$ cat src/rtl/sr_cmd_pkg.sv
// Shared types and constants for the SR command sequencer: command encoding,
// FSM states and the width of the inter-pulse gap counter.
package sr_cmd_pkg;

  typedef enum logic {
    CMD_CLR = 1'b0,
    CMD_SET = 1'b1
  } cmd_t;

  typedef enum logic [1:0] {
    IDLE,
    ISSUE,
    HOLD
  } state_t;

  localparam int GAP_W = 4;

endpackage

$ cat src/rtl/sr_cmd_fifo.sv
// Synchronous 1-bit-wide FIFO holding queued set/clear commands.
// Pushes when full and pops when empty are ignored.
module sr_cmd_fifo #(
  parameter int DEPTH = 4
) (
  input  logic                     clk,
  input  logic                     rst,
  input  logic                     push,
  input  logic                     pop,
  input  logic                     din,
  output logic                     dout,
  output logic                     full,
  output logic                     empty,
  output logic [$clog2(DEPTH):0]   level
);

  localparam int AW = $clog2(DEPTH);
  localparam logic [AW:0] FULL_LVL = (AW + 1)'(DEPTH);

  logic [DEPTH-1:0] mem;
  logic [AW-1:0]    wr_ptr;
  logic [AW-1:0]    rd_ptr;
  logic             do_push;
  logic             do_pop;

  assign full    = (level == FULL_LVL);
  assign empty   = (level == '0);
  assign do_push = push & ~full;
  assign do_pop  = pop & ~empty;
  assign dout    = mem[rd_ptr];

  // Pointers are AW bits wide, so they wrap modulo DEPTH on their own.
  always_ff @(posedge clk) begin
    if (!rst) begin
      wr_ptr <= '0;
      rd_ptr <= '0;
      level  <= '0;
    end else begin
      if (do_push) wr_ptr <= wr_ptr + 1'b1;
      if (do_pop)  rd_ptr <= rd_ptr + 1'b1;
      unique case ({do_push, do_pop})
        2'b10:   level <= level + 1'b1;
        2'b01:   level <= level - 1'b1;
        default: level <= level;
      endcase
    end
  end

  // NOTE: storage is not reset; stale entries are unreachable once the pointers are cleared.
  always_ff @(posedge clk) begin
    if (do_push) mem[wr_ptr] <= din;
  end

endmodule

$ cat src/rtl/sr_cmd_seq.sv
// Queues single-cycle set/clear requests and replays them as one-cycle s/r
// pulses separated by GAP idle cycles; s and r are never high together.
module sr_cmd_seq
  import sr_cmd_pkg::*;
#(
  parameter int DEPTH = 4,
  parameter int GAP   = 1
) (
  input  logic                   clk,
  input  logic                   rst,
  input  logic                   set_req,
  input  logic                   clr_req,
  output logic                   s,
  output logic                   r,
  output logic                   busy,
  output logic [$clog2(DEPTH):0] level,
  output logic                   q_model,
  output logic                   conflict,
  output logic                   overflow
);

  localparam logic [GAP_W-1:0] GAP_LOAD = GAP_W'(GAP);
  localparam logic [GAP_W-1:0] CNT_LAST = GAP_W'(1);

  state_t           state_q, state_d;
  logic [GAP_W-1:0] cnt_q, cnt_d;
  logic             s_d, r_d, q_d;
  logic             one_req, full, empty, pop, take, fifo_dout;
  cmd_t             head;

  assign one_req = set_req ^ clr_req;
  assign head    = cmd_t'(fifo_dout);
  assign busy    = (state_q != IDLE) || !empty;

  sr_cmd_fifo #(.DEPTH(DEPTH)) u_fifo (
    .clk   (clk),
    .rst   (rst),
    .push  (one_req & ~full),
    .pop   (pop),
    .din   (set_req),
    .dout  (fifo_dout),
    .full  (full),
    .empty (empty),
    .level (level)
  );

  always_comb begin
    // NOTE: every output of this block gets a default first, so no latch can be inferred.
    state_d = state_q;
    cnt_d   = cnt_q;
    q_d     = q_model;
    s_d     = 1'b0;
    r_d     = 1'b0;
    pop     = 1'b0;
    take    = 1'b0;
    unique case (state_q)
      IDLE: take = !empty;
      ISSUE: begin
        q_d = s;
        if (GAP > 0) begin
          state_d = HOLD;
          cnt_d   = GAP_LOAD;
        end else begin
          state_d = IDLE;
          take    = !empty;
        end
      end
      // On gap expiry the next command issues on the same edge, giving GAP+1 spacing.
      HOLD: begin
        cnt_d = cnt_q - 1'b1;
        if (cnt_q == CNT_LAST) begin
          state_d = IDLE;
          take    = !empty;
        end
      end
      default: state_d = IDLE;
    endcase
    if (take) begin
      pop     = 1'b1;
      s_d     = (head == CMD_SET);
      r_d     = (head == CMD_CLR);
      state_d = ISSUE;
    end
  end

  always_ff @(posedge clk) begin
    if (!rst) begin
      state_q  <= IDLE;
      cnt_q    <= '0;
      s        <= 1'b0;
      r        <= 1'b0;
      q_model  <= 1'b0;
      conflict <= 1'b0;
      overflow <= 1'b0;
    end else begin
      state_q  <= state_d;
      cnt_q    <= cnt_d;
      s        <= s_d;
      r        <= r_d;
      q_model  <= q_d;
      conflict <= set_req & clr_req;
      overflow <= one_req & full;
    end
  end

endmodule
$ cat config.mk
export PLATFORM = ihp-sg13g2
export DESIGN_NAME = sr_cmd_seq
export DESIGN_NICKNAME = d
export VERILOG_FILES = /design/src/rtl/sr_cmd_pkg.sv /design/src/rtl/sr_cmd_fifo.sv /design/src/rtl/sr_cmd_seq.sv
export SDC_FILE = /design/constraint.sdc
export NUM_CORES = 1
export LEC_CHECK = 0
export BUFFER_PORTS_ARGS = -buffer_cell sg13g2_buf_4
export CAP_MARGIN = 20
export CELL_PAD_IN_SITES_DETAIL_PLACEMENT = 1
export CELL_PAD_IN_SITES_GLOBAL_PLACEMENT = 1
export CORE_UTILIZATION = 50
export CTS_CLUSTER_SIZE = 5
export DETAILED_ROUTE_END_ITERATION = 7
export PLACE_DENSITY = 0.84
export SKIP_LAST_GASP = 1
export SYNTH_ARGS = -nofsm -noshare
export SYNTH_HDL_FRONTEND = slang
export SYNTH_SLANG_ARGS = --single-unit
$ cat constraint.sdc
create_clock -name clk -period 2.5 [get_ports clk]
set_input_delay 0 -clock clk [delete_from_list [all_inputs] [get_ports clk]]
set_output_delay 0 -clock clk [all_outputs]
set_load 0.01 [all_outputs]
$ cat ihp-sg13g2_excerpts/config.mk
# From ihp-sg13g2/config.mk (excerpt)
# A value set with ?= is a default, which the design's own settings replace.
export DONT_USE_CELLS += \
sg13g2_lgcp_1 \
sg13g2_sighold \
sg13g2_slgcp_1 \
sg13g2_dfrbp_2
export IO_PLACER_V ?= Metal2
export IO_PLACER_H ?= Metal3
export MIN_ROUTING_LAYER    ?= Metal2
export MAX_ROUTING_LAYER    ?= Metal5
$ cat ihp-sg13g2_excerpts/tech.lef
# From ihp-sg13g2/lef/sg13g2_tech.lef (excerpt)
LAYER Metal2
  TYPE ROUTING ;
  DIRECTION VERTICAL ;
  PITCH 0.48 ;
  WIDTH 0.20 ;
END Metal2
LAYER Metal3
  TYPE ROUTING ;
  DIRECTION HORIZONTAL ;
  PITCH 0.42 ;
  WIDTH 0.20 ;
END Metal3
LAYER Metal4
  TYPE ROUTING ;
  DIRECTION VERTICAL ;
  PITCH 0.48 ;
  WIDTH 0.20 ;
END Metal4
LAYER Metal5
  TYPE ROUTING ;
  DIRECTION HORIZONTAL ;
  PITCH 0.42 ;
  WIDTH 0.20 ;
END Metal5
# From ihp-sg13g2/lef/sg13g2_stdcell.lef (excerpt)
SITE CoreSite
  CLASS CORE ;
  SIZE 0.48 BY 3.78 ;
END CoreSite
$ cat ihp-sg13g2_excerpts/setRC.tcl
# From ihp-sg13g2/setRC.tcl (excerpt)
# kohm/um and pF/um, for estimates until the routed wires are extracted.
set_layer_rc -layer Metal2 -resistance 2.53519E-03 -capacitance 1.69121E-04
set_layer_rc -layer Metal3 -resistance 1.54329E-03 -capacitance 1.82832E-04
set_layer_rc -layer Metal4 -resistance 6.31424E-04 -capacitance 1.66454E-04
set_layer_rc -layer Metal5 -resistance 6.84051E-04 -capacitance 8.57431E-05
set_wire_rc -signal -resistance 2.07259E-03 -capacitance 1.73072E-04
set_wire_rc -clock -resistance 2.48603E-03 -capacitance 1.44812E-04
$ cat ihp-sg13g2_excerpts/cells.lib
/* Parts of the Liberty data used for synthesis and timing (excerpt, values as in the source).
   Cells: for some kinds of gate, the type with the most total area after synthesis (run 1). It also
   covers part of the worst setup path after layout (run 1). Delay tables are given for some arcs of
   that path. The other tables are samples, cut to their first index points. Other cells, attributes
   and tables are omitted. */
/* ihp-sg13g2/lib/sg13g2_stdcell_typ_1p20V_25C.lib */
library (sg13g2_stdcell_typ_1p20V_25C) {
  delay_model : table_lookup;
  capacitive_load_unit (1,pf);
  leakage_power_unit : "1pW";
  time_unit : "1ns";
  voltage_unit : "1V";
  nom_temperature : 25;
  nom_voltage : 1.2;
  operating_conditions (sg13g2_stdcell_typ_1p20V_25C) {
    process : 1;
    temperature : 25;
    voltage : 1.2;
  }
  lu_table_template (TIMING_DELAY_7x7ds1) {
    variable_1 : input_net_transition;
    variable_2 : total_output_net_capacitance;
  }
  power_lut_template (passive_POWER_7x1ds1) {
    variable_1 : input_transition_time;
  }
  cell (sg13g2_dfrbpq_1) {
    area : 48.9888;
    cell_leakage_power : 510.516;
    pin (Q) {
      direction : "output";
      function : "IQ";
      timing () {
        related_pin : "CLK";
        timing_sense : non_unate;
        timing_type : rising_edge;
        cell_rise (TIMING_DELAY_7x7ds1) {
          index_1 ("0.0186, 0.0966, 0.174, 0.3294, 0.6408, 1.263, 2.5074");
          index_2 ("0.001, 0.0234, 0.039, 0.0648, 0.108, 0.18, 0.3");
          values ( \
            "0.156312, 0.221556, 0.264872, 0.336742, 0.456284, 0.655461, 0.98727", \
            "0.193883, 0.259702, 0.303134, 0.374646, 0.494267, 0.693571, 1.02603", \
            "0.219552, 0.28525, 0.328671, 0.400172, 0.519756, 0.718981, 1.05283", \
            "0.258003, 0.323679, 0.367198, 0.438686, 0.558207, 0.75734, 1.0894", \
            "0.313349, 0.378983, 0.422406, 0.494019, 0.613563, 0.812697, 1.14462", \
            "0.389671, 0.455303, 0.498808, 0.570266, 0.689911, 0.889149, 1.22102", \
            "0.492522, 0.55849, 0.601935, 0.673454, 0.793027, 0.992345, 1.32417" \
          );
        }
      }
    }
    pin (CLK) {
      direction : "input";
      capacitance : 0.00276968;
      rise_capacitance : 0.00296935;
      fall_capacitance : 0.00253673;
      internal_power () {
        rise_power (passive_POWER_7x1ds1) {
          index_1 ("0.0186, 0.0966");
          values ( \
            "0.0110468, 0.0106605" \
          );
        }
      }
    }
    pin (D) {
      direction : "input";
      capacitance : 0.00141962;
      rise_capacitance : 0.00140953;
      fall_capacitance : 0.00142972;
    }
    pin (RESET_B) {
      direction : "input";
      capacitance : 0.00508666;
      rise_capacitance : 0.00509659;
      fall_capacitance : 0.00507838;
    }
    ff (IQ,IQN) {
      clear : "RESET_B'";
      clocked_on : "CLK";
      next_state : "D";
    }
  }
  cell (sg13g2_nand2_1) {
    area : 7.2576;
    pin (Y) {
      direction : "output";
      function : "!(A*B)";
      timing () {
        related_pin : "B";
        timing_sense : negative_unate;
        timing_type : combinational;
        cell_fall (TIMING_DELAY_7x7ds1) {
          index_1 ("0.0186, 0.0966, 0.174, 0.3294, 0.6408, 1.263, 2.5074");
          index_2 ("0.001, 0.0234, 0.039, 0.0648, 0.108, 0.18, 0.3");
          values ( \
            "0.0350609, 0.128175, 0.191859, 0.297118, 0.473446, 0.766725, 1.25585", \
            "0.0596944, 0.16506, 0.229528, 0.335047, 0.5114, 0.805367, 1.2942", \
            "0.0739712, 0.196359, 0.264002, 0.370969, 0.547623, 0.84148, 1.33094", \
            "0.0923331, 0.247586, 0.323694, 0.43819, 0.618674, 0.913244, 1.40263", \
            "0.116725, 0.327295, 0.421046, 0.55329, 0.750662, 1.05624, 1.54838", \
            "0.151386, 0.445147, 0.56843, 0.735453, 0.970356, 1.31214, 1.83084", \
            "0.202186, 0.606791, 0.781096, 1.00635, 1.30755, 1.72415, 2.31785" \
          );
        }
      }
    }
    pin (A) {
      direction : "input";
      capacitance : 0.00288593;
      rise_capacitance : 0.00292764;
      fall_capacitance : 0.00284422;
    }
    pin (B) {
      direction : "input";
      capacitance : 0.00297812;
      rise_capacitance : 0.00309603;
      fall_capacitance : 0.0028602;
    }
  }
  cell (sg13g2_nor2b_1) {
    area : 9.072;
    cell_leakage_power : 130.258;
    pin (Y) {
      direction : "output";
      function : "!(A+!B_N)";
    }
    pin (A) {
      direction : "input";
      capacitance : 0.00292348;
      rise_capacitance : 0.00299738;
      fall_capacitance : 0.00284958;
    }
    pin (B_N) {
      direction : "input";
      capacitance : 0.00226593;
      rise_capacitance : 0.00229613;
      fall_capacitance : 0.00223574;
    }
  }
  cell (sg13g2_xnor2_1) {
    area : 14.5152;
    cell_leakage_power : 194.767;
    pin (Y) {
      direction : "output";
      function : "!(A^B)";
    }
    pin (A) {
      direction : "input";
      capacitance : 0.00562179;
      rise_capacitance : 0.00565498;
      fall_capacitance : 0.0055886;
    }
    pin (B) {
      direction : "input";
      capacitance : 0.00508831;
      rise_capacitance : 0.00510961;
      fall_capacitance : 0.00506701;
    }
  }
}
== Use of the excerpt's cells after synthesis (run 1) ==
{| class="wikitable"
|+ Cells by type
! cell type !! count !! area of all instances (µm²)
|-
| dfrbpq_1 || 22 || 1077.8
|-
| xnor2_1 || 6 || 87.1
|-
| nor2b_1 || 8 || 72.6
|-
| nand2_1 || 4 || 29.0
|-
| types not in the excerpt (26) || 73 || 774.7
|-
| total || 113 || 2041.2
|}

== Worst setup path after layout (run 1), arc by arc ==
With extracted wires. A load is pins plus wire; the timer also models wire resistance, so a delay can differ from the table's value at that load.

* Kind: register to register
* Launch clock arrival: 0.1947 ns

{| class="wikitable"
|+ Arc by arc
! cell type !! arc !! edge in and out !! wire delay to the input (ns) !! input slew (ns) !! fanout !! load capacitance (pF) !! cell delay (ns)
|-
| dfrbpq_1 || CLK->Q || rise->rise || 0.0000 || 0.0659 || 8 || 0.0358 || 0.2789
|-
| nor2_1 || A->Y || rise->fall || 0.0003 || 0.1504 || 2 || 0.0070 || 0.0850
|-
| a21oi_1 || A2->Y || fall->rise || 0.0000 || 0.0549 || 5 || 0.0242 || 0.2067
|-
| nand2_1 || B->Y || rise->fall || 0.0003 || 0.2200 || 2 || 0.0092 || 0.1275
|-
| nor2_1 || B->Y || fall->rise || 0.0000 || 0.0848 || 1 || 0.0062 || 0.0882
|-
| mux2_2 || S->X || rise->fall || 0.0000 || 0.0777 || 1 || 0.0031 || 0.1889
|}

* Data arrival time: 1.1706 ns
* Required time: 2.5800 ns
* Path slack: 1.4094 ns

==> results.py, run 1 <==
metrics = {
    "floorplan": {
        "start_util": 0.533,
        "die_w_um": 98.9,
        "die_h_um": 98.9,
        "num_tap_cells": 0,
        "core_um2": 3830,
        "die_area_um2": 9780,
        "io_pins": 13,
        "row_count": 16,
    },
    "sta": {
        "slew-limit-headroom": 0.910,
        "hold_viol": 0,
        "tightest_slew_ns": 0.226,
        "finalSetupTns_ns": 0,
        "min_period_ns": 1.09,
        "fin_skew_ns": 0.00714,
        "fin_crit_sh": 0.436,
        "setup_viol": 0,
        "layout_setup_ws_ns": 1.41,
        "rsz0062_at_grt": "no",
        "drv_fanout": 0,
        "maxSlewViolCount": 0,
        "fmax_mhz": 917,
    },
    "grt": {
        "grt_pass1_wl_um": 5720,
        "antenna_found_initial": 0,
        "track_usage": 0.0551,
        "grt_pass1_vias": 930,
        "grt_max_degree": 9,
        "grt_overflow_total": 0,
    },
    "routing": {
        "drt-initial-drc-count": 64,
        "wl_per_cell_um": 21.3,
        "wl_metal2_um": 1920,
        "via_count": 859,
        "ant_nets": 0,
        "drc": 0,
        "viasPerCell": 5.47,
        "wl_um": 3340,
        "drtPass1Iterations": 4,
        "wl_metal3_um": 1370,
        "maxUsedRoutingLayer": "Metal4",
        "wl_metal4_um": 48,
    },
    "power": {
        "ir_drop_mv": 2.49,
        "cellPowerDensity_nw_per_um2": 415,
        "leakagePower_nw": 80.8,
    },
    "run": {
        "drv_cap": 0,
    },
    "setup_path": {
        "cpPeakStageDelay_ns": 0.28,
        "crit_chain": "nor2_1, a21oi_1, nand2_1, nor2_1, mux2_2",
        "reg2reg_depth": 5,
        "r2r-start": "u_fifo.level[0]",
        "end_kind": "register",
        "path_class": "register to register",
        "worst_ep_required_time_ns": 2.58,
        "worst_path_most_repeated_cell": "nor2_1",
        "start_kind": "register",
        "cp_slowest_cell": "dfrbpq_1",
        "r2r_end": "u_fifo.mem[1]",
        "r2r_slack_ns": 1.41,
        "crit_arrival_ns": 1.17,
        "crit_path_max_fanout": 8,
    },
    "logic_synthesis": {
        "synth_cell_types": 30,
        "yosys_warnings": 1,
        "synthTopCellsByArea": "dfrbpq_1, xnor2_1, nor2b_1",
        "postSynthAreaPerCell_um2": 18.1,
        "syn_inst": 113,
        "synth_top_area_cell": "dfrbpq_1",
        "synth_top_area_frac": 0.528,
        "ys_seq_area_frac": 0.528,
        "synth-seq-cells": 22,
        "synth_area_um2": 2040,
    },
    "worst_hold_path": {
        "worst_hold_startpoint": "set_req",
        "hold_end": "u_fifo.mem[3]",
        "hold_path.class": "input port to register",
        "worstHoldPathCells": 2,
    },
    "layout": {
        "fin_nets": 161,
        "multi_input_area_um2": 898,
        "drive_above_1_share": 0.146,
        "nFillCells": 254,
        "instances_no_fill": 157,
        "ff_latch_area_um2": 1080,
        "antenna_cells": 0,
        "area_growth_pct": 21.5,
    },
    "placement": {
        "place_ws_ns": 1.42,
        "hpwl_um": 2560,
        "place_inst": 147,
        "io_buffer_count": 12,
        "gp_congestion": 0.436,
    },
    "clock_network": {
        "cts_tree": "done",
        "htreeDepth": 2,
        "clk_pin_slew_ns": 0.07,
        "cts_resized": 0,
        "cts_root_buf": "buf_2",
        "numCtsBuffers": 5,
        "clkSinkCount": 22,
        "clock_path_buffers": 2,
        "worstSkewPairLatency_ns": 0.20,
    },
    "status": {
        "status": "completed",
    },
}
## area by class of cell
cell class,count,share of cell area
clock inverter,2,0.00439
tie,22,0.0644
inverter,8,0.0176
timing repair buffer,18,0.0988
clock buffer,5,0.0183
multi-input combinational,80,0.362
sequential,22,0.435
## cells in the mapped netlist (all sizes together)
cell    instances
a21o            2
or2             1
a21oi           8
nor4            3
xnor2           6
and2            6
nor3            7
and4            2
xor2            2
tiehi           1
dfrbpq         22
mux2            6
nand3b          1
nor2b           8
or3             1
buf             2
nand2           4
nand2b          1
nand4           1
nor2            8
or4             1
inv             8
mux4            1
a22oi           1
o21ai           7
nand3           2
and3            1
## critical path: cells and delay by family (launching register included)
family | cells | cell delay [ns]
AO/OA/AOI/OAI | 1 | 0.21
multiplexers | 1 | 0.19
AND/OR/NAND/NOR | 3 | 0.30
flip-flops | 1 | 0.28
## timing repair
item / in CTS / in global routing
endpoints found under the hold margin: 2 / 0
hold buffers: 3 / 0
setup buffers: 0 / 0
## per-layer routing
metal / GRT usage / vias up
Metal1: - / 471
Metal2: 0.149 / 380
Metal3: 0.0805 / 8
Metal4: 0 / 0
Metal5: 0 / -
## logic make-up after synthesis
logic type | count (synthesis) | share of synthesized area
flip-flops | 22 | 0.528
multiplexers | 7 | 0.0747
buffers and inverters | 10 | 0.0284
other | 1 | 0.00356
AND/OR/NAND/NOR | 47 | 0.219
AO/OA/AOI/OAI | 18 | 0.0898
XOR/XNOR | 8 | 0.0569
## stage by stage
step	hold slack, ns	cell area (um^2)	power [mW]	utilization
after global routing	0.00802	2480	1.09	0.647
after CTS	0.0209	2480	1.04	0.647
after floorplan	0.0846	2190	0.833	-
after global placement	0.174	2380	0.911	0.620
final	0.0326	2480	1.03	0.647
after detailed placement	0.175	2380	0.921	0.620
## state kept, by name, summed over array words and instances, names as in the netlist
| name | flops |
|---|---|
| q_model | 1 |
| u_fifo.mem | 4 |
| state_q | 2 |
| u_fifo.wr_ptr | 2 |
| s | 1 |
| overflow | 1 |
| u_fifo.rd_ptr | 2 |
| cnt_q | 4 |
| u_fifo.level | 3 |
| conflict | 1 |
| r | 1 |
## worst max path at each step
stage | from | endpoint | cells past startpoint
2_1_floorplan | u_fifo.level[0] | u_fifo.mem[1] | 5
3_3_place_gp | u_fifo.level[1] | u_fifo.mem[1] | 5
3_5_place_dp | u_fifo.level[0] | u_fifo.mem[1] | 5
4_1_cts | u_fifo.level[0] | u_fifo.mem[1] | 5
5_1_grt | u_fifo.level[0] | u_fifo.mem[1] | 5
6_report | u_fifo.level[0] | u_fifo.mem[1] | 5
## cell usage in the layout (no fill, tap or decap), types with 3 or more instances in the layout
cell / instances
nor2b_1: 8
tiehi: 22
inv_1: 10
dfrbpq_1: 22
nor3_1: 6
buf_4: 12
nor2_1: 8
buf_1: 3
dlygate4sd3_1: 3
buf_2: 5
nand2_1: 4
mux2_1: 3
mux2_2: 3
a21oi_1: 6
nor4_1: 3
o21ai_1: 7
xnor2_1: 6
and2_1: 6
## power breakdown
part           internal, mW  total, mW  switching (mW)
logic                 0.150      0.279           0.129
registers             0.585      0.634          0.0496
clock network        0.0424      0.116          0.0734
Power figures use the tool's default switching activity.
==> inputs of run 2 (changes only) <==
--- a/config.mk
+++ b/config.mk
@@ -9,10 +9,10 @@
 export CAP_MARGIN = 20
 export CELL_PAD_IN_SITES_DETAIL_PLACEMENT = 1
 export CELL_PAD_IN_SITES_GLOBAL_PLACEMENT = 1
-export CORE_UTILIZATION = 50
+export CORE_UTILIZATION = 42
 export CTS_CLUSTER_SIZE = 5
 export DETAILED_ROUTE_END_ITERATION = 7
-export PLACE_DENSITY = 0.84
+export PLACE_DENSITY = 0.75
 export SKIP_LAST_GASP = 1
 export SYNTH_ARGS = -nofsm -noshare
 export SYNTH_HDL_FRONTEND = slang
==> constraint.sdc (replaced) <==
create_clock -name clk -period 1 [get_ports clk]
set_input_delay 0 -clock clk [delete_from_list [all_inputs] [get_ports clk]]
set_output_delay 0 -clock clk [all_outputs]
set_load 0.01 [all_outputs]
==> run 2 against run 1 <==
Against the previous run: combinational power rose to 2.9 times the previous value; count of clock-buffer cells in the layout unchanged; final area is 5.9% higher; wire length is 9.8% higher; core utilization fell by 8.9 points; maximum frequency increased by 14%; sequential share of layout area fell by 2.3 points; worst hold slack lost 0.0088 ns; flip-flop and latch count unchanged; first-iteration DRC count is 30% lower; cell count grew 11%.
==> results.py, run 2 (synthesis results as in run 1) <==
metrics = {
    "sta": {
        "slew-limit-headroom": 0.918,
        "rsz0062_at_grt": "yes",
        "fin_skew_ns": 0.00322,
        "maxSlewViolCount": 0,
        "hold_ws_ns": 0.0238,
        "tightest_slew_ns": 0.205,
        "min_period_ns": 0.953,
        "fmax_mhz": 1050,
        "drv_fanout": 0,
        "hold_viol": 0,
        "setup_viol": 0,
        "fin_crit_sh": 0.953,
        "finalSetupTns_ns": 0,
    },
    "grt": {
        "track_usage": 0.0488,
        "grt_overflow_total": 0,
        "grt.metal4_usage": 0,
        "grt_pass1_wl_um": 5810,
        "antenna_found_initial": 0,
        "grt_max_degree": 9,
        "use_metal3": 0.0741,
        "grt_pass1_vias": 988,
        "top_usage_layer": "Metal2",
        "metal2_usage": 0.128,
    },
    "clock_network": {
        "worstSkewPairLatency_ns": 0.20,
        "cts_root_buf": "buf_2",
        "clock_path_buffers": 2,
        "cts_tree": "done",
        "htreeDepth": 2,
        "clk_pin_slew_ns": 0.07,
        "clkSinkCount": 22,
        "numCtsBuffers": 5,
    },
    "routing": {
        "drc": 0,
        "drt-initial-drc-count": 45,
        "drtPass1Iterations": 4,
        "via_count": 935,
        "wl_metal4_um": 45,
        "ant_nets": 0,
        "viasPerCell": 5.37,
        "wl_per_cell_um": 21.1,
        "wl_um": 3670,
        "wl_metal2_um": 2130,
        "wl_metal3_um": 1500,
    },
    "placement": {
        "place_inst": 162,
        "hpwl_um": 2840,
        "gp_congestion": 0.436,
        "io_buffer_count": 12,
    },
    "floorplan": {
        "io_pins": 13,
        "die_area_um2": 11000,
        "start_util": 0.434,
        "die_h_um": 105,
        "core_um2": 4700,
        "row_count": 18,
        "die_w_um": 105,
        "num_tap_cells": 0,
    },
    "power": {
        "ir_drop_mv": 7.25,
        "leakagePower_nw": 122,
        "cellPowerDensity_nw_per_um2": 1010,
    },
    "layout": {
        "final_common_cell": "tiehi",
        "instances_no_fill": 174,
        "final_cell_mix": "tiehi, dfrbpq_1, buf_1, buf_4, inv_1",
        "fin_nets": 178,
        "nFillCells": 339,
        "drive_above_1_share": 0.178,
        "area_growth_pct": 28.7,
        "antenna_cells": 0,
        "top_regs": "cnt_q (4), u_fifo.mem (4), u_fifo.level (3)",
    },
    "setup_path": {
        "path_class": "register to register",
        "r2r-start": "u_fifo.level[0]",
        "cpPeakStageDelay_ns": 0.22,
        "r2r_slack_ns": 0.05,
        "crit_path_max_fanout": 4,
        "worst_ep_required_time_ns": 1.09,
        "path_buf_inv": 1,
        "reg2reg_depth": 5,
        "end_kind": "register",
        "crit_chain": "or2_1, o21ai_1, buf_2, nor3_1, mux2_2",
        "r2r_end": "u_fifo.mem[0]",
        "crit_arrival_ns": 1.04,
        "worst-path-stages": 5,
        "cp_top_family": "flip-flops",
        "cp_slowest_cell": "dfrbpq_1",
        "start_kind": "register",
    },
    "worst_hold_path": {
        "worstHoldPathCells": 2,
        "hold_path.class": "input port to register",
        "hold_end": "u_fifo.mem[3]",
        "worst_hold_startpoint": "set_req",
    },
    "status": {
        "status": "completed",
    },
    "run": {
        "drv_cap": 0,
    },
}
## run 2: cell types whose count changed in the layout (fill, tap and decap cells not counted), moves of 2 or more
cell / change
buf_1: +15
buf_2: +2
dfrbpq_1: -2
dfrbpq_2: +2
## run 2: worst reg2reg max path: stages (launching register included)
cell      delay, ns
dfrbpq_1       0.22
or2_1          0.10
o21ai_1        0.10
buf_2          0.11
nor3_1         0.11
mux2_2         0.20
## run 2: worst max-delay path by stage
stage | startpoint | end
3_5_place_dp | cnt_q[0] | r
4_1_cts | u_fifo.level[1] | u_fifo.mem[2]
2_1_floorplan | u_fifo.level[0] | u_fifo.mem[1]
6_report | u_fifo.level[0] | u_fifo.mem[0]
3_3_place_gp | cnt_q[0] | r
5_1_grt | cnt_q[0] | u_fifo.rd_ptr[0]
## run 2: metal layers
layer,share of wire,vias to the layer above
Metal3,0.41,11
Metal5,0,-
Metal4,0.012,0
Metal1,-,511
Metal2,0.58,413
## run 2: what timing repair did
action / in CTS / in global routing
setup buffers: 0 / 2
resized for setup: 0 / 6
endpoints found under the setup margin: 0 / 12
hold buffers: 3 / 0
endpoints found under the hold margin: 2 / 0
## run 2: metrics by stage
step,worst slack (ns),total power [mW],util,cell area [um^2]
global route,-0.0338,2.81,0.559,2630
finish,0.0466,2.66,0.559,2630
floorplan,0.0274,2.08,-,2190
CTS,0.00977,2.65,0.551,2590
global placement,0.0507,2.32,0.529,2490
detailed placement,0.0397,2.35,0.529,2490
## run 2: cell type report
type / instances / area [um^2] / area share
tie: 22 / 160 / 0.0608
inverter: 8 / 43.5 / 0.0166
multi-input combinational: 80 / 914 / 0.348
sequential: 22 / 1080 / 0.412
clock inverter: 2 / 10.9 / 0.00414
timing repair buffer: 35 / 372 / 0.142
clock buffer: 5 / 45.4 / 0.0173
## run 2: power breakdown
group / switching (mW) / internal (mW)
Clock: 0.192 / 0.106
Combinational: 0.387 / 0.423
Sequential: 0.0882 / 1.46
